--- config.mk ---
export PLATFORM = asap7
export DESIGN_NAME = wb_port_arbiter_flat
export DESIGN_NICKNAME = d
export VERILOG_FILES = /design/src/rtl/wb_port_arbiter_pkg.sv /design/src/rtl/wb_port_arbiter_if.sv /design/src/rtl/wb_port_arbiter_defer_queue.sv /design/src/rtl/wb_port_arbiter.sv /design/src/flat_wrapper.sv
export SDC_FILE = /design/constraint.sdc
export NUM_CORES = 1
export LEC_CHECK = 0
export ABC_AREA = 1
export BUFFER_PORTS_ARGS = -buffer_cell BUFx2_ASAP7_75t_R
export CELL_PAD_IN_SITES_DETAIL_PLACEMENT = 2
export CELL_PAD_IN_SITES_GLOBAL_PLACEMENT = 2
export CORE_UTILIZATION = 37
export CORNER = WC
export DETAILED_ROUTE_END_ITERATION = 8
export PLACE_DENSITY_LB_ADDON = 0.25
export RECOVER_POWER = 100
export SLEW_MARGIN = 20
export SYNTH_ARGS = -nofsm -noshare
export SYNTH_HDL_FRONTEND = slang
export SYNTH_HIERARCHICAL = 1
export SYNTH_MINIMUM_KEEP_SIZE = 0
export SYNTH_SLANG_ARGS = --single-unit
--- constraint.sdc ---
# times in ps, capacitances in fF
create_clock -name clk -period 630 [get_ports clk]
set_clock_uncertainty 5 [all_clocks]
set_input_delay 94.5 -clock clk [delete_from_list [all_inputs] [get_ports clk]]
set_output_delay 94.5 -clock clk [all_outputs]
set_load 1 [all_outputs]
--- src/rtl/wb_port_arbiter_pkg.sv ---
// Shared types and widths for the register-file write-port arbiter.
package wb_port_arbiter_pkg;

    localparam int REG_ADDR_W = 5;
    localparam int DATA_W     = 32;
    localparam int REG_COUNT  = 32;

    typedef struct packed {
        logic                  we;
        logic [REG_ADDR_W-1:0] rw;
        logic [DATA_W-1:0]     wdata;
    } wb_req_t;

    typedef enum logic [1:0] {
        SRC_NONE,
        SRC_PIPE,
        SRC_QUEUE,
        SRC_MD
    } wb_src_e;

endpackage

--- src/rtl/wb_port_arbiter_if.sv ---
// Bundles the pipeline request, multiply/divide stream and register-file port.
interface wb_port_arbiter_if;
    import wb_port_arbiter_pkg::*;

    logic                  pipe_we;
    logic [REG_ADDR_W-1:0] pipe_rw;
    logic [DATA_W-1:0]     pipe_wdata;
    logic                  md_valid;
    logic [REG_ADDR_W-1:0] md_rw;
    logic [DATA_W-1:0]     md_wdata;
    logic                  md_ready;
    logic                  RegWrite;
    logic [REG_ADDR_W-1:0] rw;
    logic [DATA_W-1:0]     wdata;
    logic [REG_COUNT-1:0]  pending_mask;

    modport master (
        output pipe_we, pipe_rw, pipe_wdata, md_valid, md_rw, md_wdata,
        input  md_ready, RegWrite, rw, wdata, pending_mask
    );

    modport slave (
        input  pipe_we, pipe_rw, pipe_wdata, md_valid, md_rw, md_wdata,
        output md_ready, RegWrite, rw, wdata, pending_mask
    );

endinterface

--- src/rtl/wb_port_arbiter_defer_queue.sv ---
// FIFO of deferred multiply/divide writes with per-entry live bit and kill-by-address.
// pending_mask is only computed when WBARB_PENDING_MASK_EN is defined.
module wb_defer_queue
    import wb_port_arbiter_pkg::*;
#(
    parameter int DEPTH = 2
) (
    input  logic                  clk,
    input  logic                  reset,
    input  logic                  i_push,
    input  logic [REG_ADDR_W-1:0] i_push_rw,
    input  logic [DATA_W-1:0]     i_push_wdata,
    input  logic                  i_pop,
    input  logic                  i_kill_en,
    input  logic [REG_ADDR_W-1:0] i_kill_rw,
    output logic                  o_full,
    output logic                  o_empty,
    output wb_req_t               o_head,
    output logic [REG_COUNT-1:0]  o_pending_mask
);

    localparam int PTR_W = $clog2(DEPTH);

    logic                  r_live  [DEPTH];
    logic [REG_ADDR_W-1:0] r_rw    [DEPTH];
    logic [DATA_W-1:0]     r_wdata [DEPTH];
    logic [PTR_W-1:0]      r_wptr;
    logic [PTR_W-1:0]      r_rptr;
    logic [PTR_W:0]        r_count;

    // Push only lands in a free slot, so it never collides with a kill or pop index.
    always_ff @(posedge clk or posedge reset) begin
        if (reset) begin
            r_wptr  <= '0;
            r_rptr  <= '0;
            r_count <= '0;
            for (int i = 0; i < DEPTH; i++) begin
                r_live[i]  <= 1'b0;
                r_rw[i]    <= '0;
                r_wdata[i] <= '0;
            end
        end else begin
            for (int i = 0; i < DEPTH; i++) begin
                if (i_kill_en && r_live[i] && (r_rw[i] == i_kill_rw))
                    r_live[i] <= 1'b0;
            end
            if (i_pop) begin
                r_live[r_rptr] <= 1'b0;
                r_rptr         <= r_rptr + 1'b1;
            end
            if (i_push) begin
                r_live[r_wptr]  <= 1'b1;
                r_rw[r_wptr]    <= i_push_rw;
                r_wdata[r_wptr] <= i_push_wdata;
                r_wptr          <= r_wptr + 1'b1;
            end
            case ({i_push, i_pop})
                2'b10:   r_count <= r_count + 1'b1;
                2'b01:   r_count <= r_count - 1'b1;
                default: r_count <= r_count;
            endcase
        end
    end

    assign o_full  = (r_count == (PTR_W+1)'(DEPTH));
    assign o_empty = (r_count == '0);
    assign o_head  = '{we: r_live[r_rptr], rw: r_rw[r_rptr], wdata: r_wdata[r_rptr]};

`ifdef WBARB_PENDING_MASK_EN
    logic [REG_COUNT-1:0] w_mask;
    always_comb begin
        w_mask = '0;
        for (int i = 0; i < DEPTH; i++) begin
            if (r_live[i])
                w_mask[r_rw[i]] = 1'b1;
        end
    end
    assign o_pending_mask = w_mask;
`else
    assign o_pending_mask = '0;
`endif

endmodule

--- src/rtl/wb_port_arbiter.sv ---
// Register-file write-port arbiter: pipeline writes win, md results defer or cut through.
// Optional WBARB_PENDING_MASK_EN enables the pending_mask output.
module wb_port_arbiter
    import wb_port_arbiter_pkg::*;
#(
    parameter int DEPTH = 2
) (
    input  logic             clk,
    input  logic             reset,
    wb_port_arbiter_if.slave bus
);

    logic    w_pe;
    logic    w_me;
    logic    w_full;
    logic    w_empty;
    logic    w_push;
    logic    w_pop;
    wb_req_t w_head;
    wb_src_e w_src;
    wb_req_t r_out;

    assign bus.md_ready = !w_full;
    assign w_pe = bus.pipe_we && (bus.pipe_rw != '0);
    assign w_me = bus.md_valid && !w_full && (bus.md_rw != '0);

    // A result colliding with a pipeline write to the same register is older; drop it.
    always_comb begin
        w_src  = SRC_NONE;
        w_push = 1'b0;
        w_pop  = 1'b0;
        if (w_pe) begin
            w_src  = SRC_PIPE;
            w_push = w_me && (bus.md_rw != bus.pipe_rw);
        end else if (!w_empty) begin
            w_src  = SRC_QUEUE;
            w_pop  = 1'b1;
            w_push = w_me;
        end else if (w_me) begin
            w_src  = SRC_MD;
        end
    end

    wb_defer_queue #(.DEPTH(DEPTH)) u_queue (
        .clk            (clk),
        .reset          (reset),
        .i_push         (w_push),
        .i_push_rw      (bus.md_rw),
        .i_push_wdata   (bus.md_wdata),
        .i_pop          (w_pop),
        .i_kill_en      (w_pe),
        .i_kill_rw      (bus.pipe_rw),
        .o_full         (w_full),
        .o_empty        (w_empty),
        .o_head         (w_head),
        .o_pending_mask (bus.pending_mask)
    );

    always_ff @(posedge clk or posedge reset) begin
        if (reset) begin
            r_out <= '0;
        end else begin
            case (w_src)
                SRC_PIPE:  r_out <= '{we: 1'b1, rw: bus.pipe_rw, wdata: bus.pipe_wdata};
                SRC_QUEUE: begin
                    if (w_head.we) r_out    <= w_head;
                    else           r_out.we <= 1'b0;
                end
                SRC_MD:    r_out <= '{we: 1'b1, rw: bus.md_rw, wdata: bus.md_wdata};
                default:   r_out.we <= 1'b0;
            endcase
        end
    end

    assign bus.RegWrite = r_out.we;
    assign bus.rw       = r_out.rw;
    assign bus.wdata    = r_out.wdata;

endmodule

--- src/flat_wrapper.sv ---
// flat-port wrapper written by rule: the top's interface ports become plain ports
module wb_port_arbiter_flat import wb_port_arbiter_pkg::*;
#(
    parameter int DEPTH = 2
)
  (clk, reset, bus_pipe_we, bus_pipe_rw, bus_pipe_wdata, bus_md_valid, bus_md_rw, bus_md_wdata, bus_md_ready, bus_RegWrite, bus_rw, bus_wdata, bus_pending_mask);
  wb_port_arbiter_if bus_i ();
  input  logic clk;
  input  logic reset;
  input wire logic [$bits(bus_i.pipe_we)-1:0] bus_pipe_we;
  input wire logic [$bits(bus_i.pipe_rw)-1:0] bus_pipe_rw;
  input wire logic [$bits(bus_i.pipe_wdata)-1:0] bus_pipe_wdata;
  input wire logic [$bits(bus_i.md_valid)-1:0] bus_md_valid;
  input wire logic [$bits(bus_i.md_rw)-1:0] bus_md_rw;
  input wire logic [$bits(bus_i.md_wdata)-1:0] bus_md_wdata;
  output wire logic [$bits(bus_i.md_ready)-1:0] bus_md_ready;
  output wire logic [$bits(bus_i.RegWrite)-1:0] bus_RegWrite;
  output wire logic [$bits(bus_i.rw)-1:0] bus_rw;
  output wire logic [$bits(bus_i.wdata)-1:0] bus_wdata;
  output wire logic [$bits(bus_i.pending_mask)-1:0] bus_pending_mask;
  assign bus_i.pipe_we = bus_pipe_we;
  assign bus_i.pipe_rw = bus_pipe_rw;
  assign bus_i.pipe_wdata = bus_pipe_wdata;
  assign bus_i.md_valid = bus_md_valid;
  assign bus_i.md_rw = bus_md_rw;
  assign bus_i.md_wdata = bus_md_wdata;
  assign bus_md_ready = bus_i.md_ready;
  assign bus_RegWrite = bus_i.RegWrite;
  assign bus_rw = bus_i.rw;
  assign bus_wdata = bus_i.wdata;
  assign bus_pending_mask = bus_i.pending_mask;
  wb_port_arbiter #(.DEPTH(DEPTH)) u_core (.clk(clk), .reset(reset), .bus(bus_i));
endmodule
==> flow_summary.toml, run 1 <==
[yosys]
ys_types = 28
synth-async-reset-ratio_pct = 100
synth_ff_type = "DFFASRHQNx1"
synth.yosys.seq_area_share_pct = 41.8
synth_cells = 838
syn_area_um2 = 107
yosysWarnings = 34
synth-seq-cells = 118
synth.avg_cell_area_um2 = 0.128

[pwr]
power_frac_clock_pct = 17.3
leakage_nw = 1120
intPower_mw = 0.685
p_seq_share_pct = 32.0
p_sw_mw = 0.424
pwr-share-comb_pct = 50.8
power_density_nw_per_um2 = 8750
p_sw_share_pct = 38.2
ir_drop_mv = 3.15

[placed_design]
dp_hpwl_um = 1790
routabilityCongestion = 0.529
port_buffers = 116
dpl_cell_area_um2 = 121

[global_route]
overflow = 0
grtUsageTotal_pct = 8.91
grt_pass1_vias = 7814
grt_max_degree = 76
grt_first_pass_wirelength_um = 4060

[worst_setup_path]
end_kind = "flip-flop"
startpoint = "u_core/u_queue/r_count[0]$_DFFE_PP0P_"
critPathArrivalTime_ps = 649
path_cells = "INVx1 > NOR2x1 > INVx1 > NAND2x1 > INVx1 > OAI21x1 > AOI211x1 > INVx1 > OR2x2 > BUFx3 > NAND2x1 > OA21x2"
cp.required_ps = 712
worst_path_most_repeated_cell = "INVx1"
r2r_slack_ps = 63
startpoint_type = "flip-flop"
path_class = "reg2reg"
critPathMaxFanout = 25
cpPeakStageDelay_ps = 103
timing.rr.start = "u_core/u_queue/r_count[0]$_DFFE_PP0P_"
worst_path_max_delay_cell = "DFFASRHQNx1"

[routing]
avgRoutedWirePerCell_um = 2.16
post-route-drc-count = 0
vias = 7807
wl_m2_um = 1100
drt_iter0_markers = 97
antenna_left = 0
post_drt_via_cell_ratio = 6.44
dr.pass1.iters = 4
wirelength_um = 2620
wl_m3_um = 1270
wl_m4_um = 170

[clock_tree]
htree_levels = 4
clk_latency_ps = 123
cts_buffer_depth = 2
clock-sinks = 118
numCtsBuffers = 17
ctsResizeCount = 0
cts-root-buf = "BUFx4"
clk_pin_slew_ps = 23
cts_tree = "done"

[timing]
max_slew.worst_pin.slew_ps = 397
rsz0062_at_grt = "no"
finalHoldViolCount = 0
slew_headroom_pct = -24.1
slew_violations = 27
finalCriticalPeriod_ps = 567
fmax_mhz = 1760
setup_violations = 0
finalSetupTns_ps = 0
period_share_pct = 90.0

[floorplanning]
start_util_pct = 37.7
dieArea_um2 = 361
core_um2 = 284
die_h_um = 19.0
rows = 62
die_w_um = 19.0
io_pins = 149

[run_status]
status = "complete, but fails checks"
violations = "slew limit"

[run]
max_cap_viol_count = 0

[worst_hold_path]
hold_path_class = "in2reg"
min_from = "bus_md_wdata[30]"

[cells_and_area]
final_area_um2 = 127
drive_above_1_share_pct = 25.2
final_cell_mix = "BUFx2, NOR2x1, DFFASRHQNx1, TIEHIx1, INVx1"
antenna_cells = 0
area_growth_pct = 18.6
fin_nets = 1155
-- worst max-delay path: cells and delay by family, from the launching register on --
family	cells	cell delay (ps)
and+or+nand+nor	4	127
AOI/OAI and AO/OA	3	101
DFF	1	103
buffers and inverters	5	185
-- repair_timing --
item	in CTS	in global routing
setup buffers	0	0
hold buffers	4	10
hold endpoints to repair	4	23
-- state kept, by name, summed over array words and instances (netlist names) --
name and count:
u_core/u_queue/r_live 2, u_core/u_queue/r_count 2, u_core/u_queue/r_wdata 64, u_core/bus.RegWrite 1
u_core/u_queue/r_rw 10, u_core/bus.wdata 32, u_core/bus.rw 5, u_core/u_queue/r_wptr 1
u_core/u_queue/r_rptr 1
-- power groups by stage --
| stage | logic [mW] | clock network, mW | registers (mW) |
|---|---|---|---|
| floorplan | 0.484 | 0 | 0.351 |
| global placement | 0.559 | 0 | 0.357 |
| detailed placement | 0.564 | 0 | 0.359 |
| CTS | 0.567 | 0.194 | 0.356 |
| global route | 0.597 | 0.200 | 0.360 |
| finish | 0.563 | 0.192 | 0.355 |
-- cell usage after synthesis (7+ instances only) --
library cell	instances	area share, %
XOR2x2	10	1.5
OA21x2	39	3.7
INVx1	113	4.6
OAI21x1	7	0.76
BUFx3	13	1.1
AOI22x1	9	1.2
AO21x1	75	6.1
AND2x2	32	2.6
BUFx2	60	4.1
NOR2x1	146	12
NAND2x1	64	5.2
AOI21x1	56	6.1
DFFASRHQNx1	118	42
AND3x1	66	5.4
-- through the flow --
step	power [mW]	hold slack (ps)	setup slack, ps	std cells	util (%)
CTS	1.12	0.231	50.5	1198	44.3
finish	1.11	6.66	63.1	1212	44.7
detailed placement	0.923	96.9	54.3	1164	42.5
global placement	0.916	96.2	59.7	1164	42.5
floorplan	0.835	94.0	112	985	-
global route	1.16	0.0741	38.7	1212	44.7
-- routing by layer --
metal / global-route usage [%] / vias to the layer above / part of all wire [%]
M1: - / 2925 / -
M2: 20.6 / 4406 / 42
M3: 18.2 / 385 / 48
M4: 2.55 / 91 / 6.5
M5: 2.14 / 0 / 3.1
M6: 0 / 0 / 0
M7: 0 / - / 0
-- path summary, 6_finish.rpt --
| kind | endpoint | depth (start not counted) |
|---|---|---|
| max | u_core/u_queue/r_wdata[26]$_DFFE_PP0P_ | 12 |
| min | u_core/bus.wdata[30]$_DFFE_PP0P_ | 3 |
| max reg2reg | u_core/u_queue/r_wdata[26]$_DFFE_PP0P_ | 12 |
| min reg2reg | u_core/bus.wdata[21]$_DFFE_PP0P_ | 3 |
| max in group asynchronous | u_core/u_queue/r_rw[3]$_DFFE_PP0P_ | 5 |
| min in group asynchronous | u_core/u_queue/r_wdata[12]$_DFFE_PP0P_ | 3 |
-- final cells by class --
class / instances / area, um^2
multi-input combinational: 521 / 50.1
fill: 1927 / 157
tap: 124 / 3.62
tie: 150 / 6.56
timing repair buffer: 154 / 11.6
inverter: 115 / 5.07
clock inverter: 6 / 0.467
clock buffer: 24 / 4.58
sequential: 118 / 44.7
-- logic make-up (layout without fill, tap and decap cells) --
| kind of cell | count (synthesis) | count (layout) | share of synthesized area (%) |
|---|---|---|---|
| other cells | 3 | 150 | 0.123 |
| buf+inv | 196 | 299 | 11.1 |
| flops | 118 | 118 | 41.8 |
| xor+xnor | 15 | 15 | 2.25 |
| compound gates | 187 | 187 | 18.1 |
| simple gates | 319 | 319 | 26.6 |
Note: power is estimated with default switching activity, not from simulation.
==> inputs of run 2 (changes only) <==
==> constraint.sdc (replaced) <==
# times in ps, capacitances in fF
create_clock -name clk -period 643 [get_ports clk]
set_clock_uncertainty 5 [all_clocks]
set_input_delay 96.45 -clock clk [delete_from_list [all_inputs] [get_ports clk]]
set_output_delay 96.45 -clock clk [all_outputs]
set_load 1 [all_outputs]
==> flow_summary.toml, run 2 (synthesis gave the netlist of run 1 again) <==
[cells_and_area]
top_register = "u_core/u_queue/r_wdata"
final.fill_count = 1958
finalNonFillerCells = 1205
drive_above_1_share_pct = 24.7
fin_nets = 1146
final_cell_mix = "NOR2x1, BUFx2, DFFASRHQNx1, TIEHIx1, INVx1"
antenna_cells = 0
final_common_cell = "NOR2x1"
largest_reg_flops = 64
area_growth_pct = 17.7

[run_status]
violations = "capacitance limit, slew limit"
status = "complete, but fails checks"

[placed_design]
port_buffers = 116
dpl_worst_slack_ps = 80.2
dp_hpwl_um = 1860
routabilityCongestion = 0.535
dp.cells = 1166

[timing]
period_share_pct = 90.6
max_slew.worst_pin.slew_ps = 821
finalHoldViolCount = 0
setup_violations = 0
finalSetupTns_ps = 0
fin_ws_ps = 60.1
whs_ps = 5.99
slew_violations = 90
fmax_mhz = 1720
slew_headroom_pct = -157
finalCriticalPeriod_ps = 583
rsz0062_at_grt = "no"

[routing]
drt_iter0_markers = 136
post-route-drc-count = 0
post_drt_via_cell_ratio = 6.46
antenna_left = 0
vias = 7780
wirelength_um = 2640
dr.pass1.iters = 4
avgRoutedWirePerCell_um = 2.19

[clock_tree]
numCtsBuffers = 17
cts_buffer_depth = 2
ctsResizeCount = 0
clk_latency_ps = 123
clock-sinks = 118
clk_pin_slew_ps = 23
cts-root-buf = "BUFx4"
cts_tree = "done"
htree_levels = 4

[floorplanning]
io_pins = 149
die_w_um = 19.0
start_util_pct = 37.7
dieArea_um2 = 361
die_h_um = 19.0
rows = 62
core_um2 = 284

[global_route]
grt_pass1_vias = 7771
grt_max_degree = 61
m4_usage_pct = 2.26
overflow = 0
grtUsageTotal_pct = 9.03
busiest_layer = "M2"
grt_first_pass_wirelength_um = 4110
use_m2_pct = 20.7
grt_use_m3_pct = 18.6

[run]
max_cap_viol_count = 1

[worst_setup_path]
cp.required_ps = 725
path_class = "reg2reg"
critPathArrivalTime_ps = 665
startpoint_type = "flip-flop"
end_kind = "flip-flop"
critPathMaxFanout = 13

[pwr]
leakage_nw = 1100
ir_drop_mv = 2.56
power_density_nw_per_um2 = 8630

[worst_hold_path]
hold_path_class = "in2reg"
## run 2: cell types whose count changed in the layout (fill, tap and decap cells not counted)
cell	delta
INVx6	+1
BUFx2	-2
INVx3	-1
INVx5	+1
BUFx8	-2
INVx4	+2
BUFx4f	-1
BUFx3	-2
BUFx6f	-3
## run 2: where the power goes
| group | internal, mW | switching [mW] |
|---|---|---|
| sequential | 0.302 | 0.0468 |
| combinational | 0.250 | 0.298 |
| clock | 0.113 | 0.0757 |
| total | 0.665 | 0.420 |
## run 2: repair_timing
item | CTS | global route
setup buffers | 0 | 0
hold buffers | 6 | 1
endpoints found under the hold margin | 6 | 1
## run 2: stage by stage
step | cell area (um^2) | utilization [%] | power, mW
2_1_floorplan | 113 | - | 0.818
3_3_place_gp | 121 | 42.5 | 0.897
3_5_place_dp | 121 | 42.5 | 0.905
4_1_cts | 126 | 44.5 | 1.10
5_1_grt | 126 | 44.4 | 1.13
6_report | 126 | 44.4 | 1.09
## run 2: cell type report
type,instances,area (um^2),area share (%)
clock buffer,23,4.30,3.42
clock inverter,9,0.787,0.625
inverter,115,5.07,4.03
multi-input combinational,521,50.1,39.8
sequential,118,44.7,35.5
tap,124,3.62,2.87
tie,150,6.56,5.21
timing repair buffer,145,10.7,8.49
## run 2: routing by layer
layer  wire [um]  part of all wire (%)
M7             0                     0
M6             0                     0
M5            84                   3.2
M4           150                   5.7
M3          1300                    49
M2          1110                    42
## run 2: path summary, 6_finish.rpt
kind	from	end	slack, ps	depth (start not counted)
worst max-delay path	u_core/u_queue/r_count[0]$_DFFE_PP0P_	u_core/bus.wdata[7]$_DFFE_PP0P_	60	10
worst min-delay path	bus_md_wdata[24]	u_core/bus.wdata[24]$_DFFE_PP0P_	6	3
worst max register to register	u_core/u_queue/r_count[0]$_DFFE_PP0P_	u_core/bus.wdata[7]$_DFFE_PP0P_	60	10
worst min register to register	u_core/u_queue/r_wdata[38]$_DFFE_PP0P_	u_core/u_queue/r_wdata[38]$_DFFE_PP0P_	97	2
max in group asynchronous	reset	u_core/u_queue/r_rw[2]$_DFFE_PP0P_	84	3
min in group asynchronous	reset	u_core/bus.RegWrite$_DFF_PP0_	81	2
## run 2: critical path: stages, from the launching register on
cell	delay [ps]
DFFASRHQNx1	93
INVx1	33
NOR2x1	21
INVx1	20
NAND2x1	26
AOI21x1	31
OAI21x1	112
BUFx2	108
AND2x2	53
NOR2x1	18
AOI21x1	18
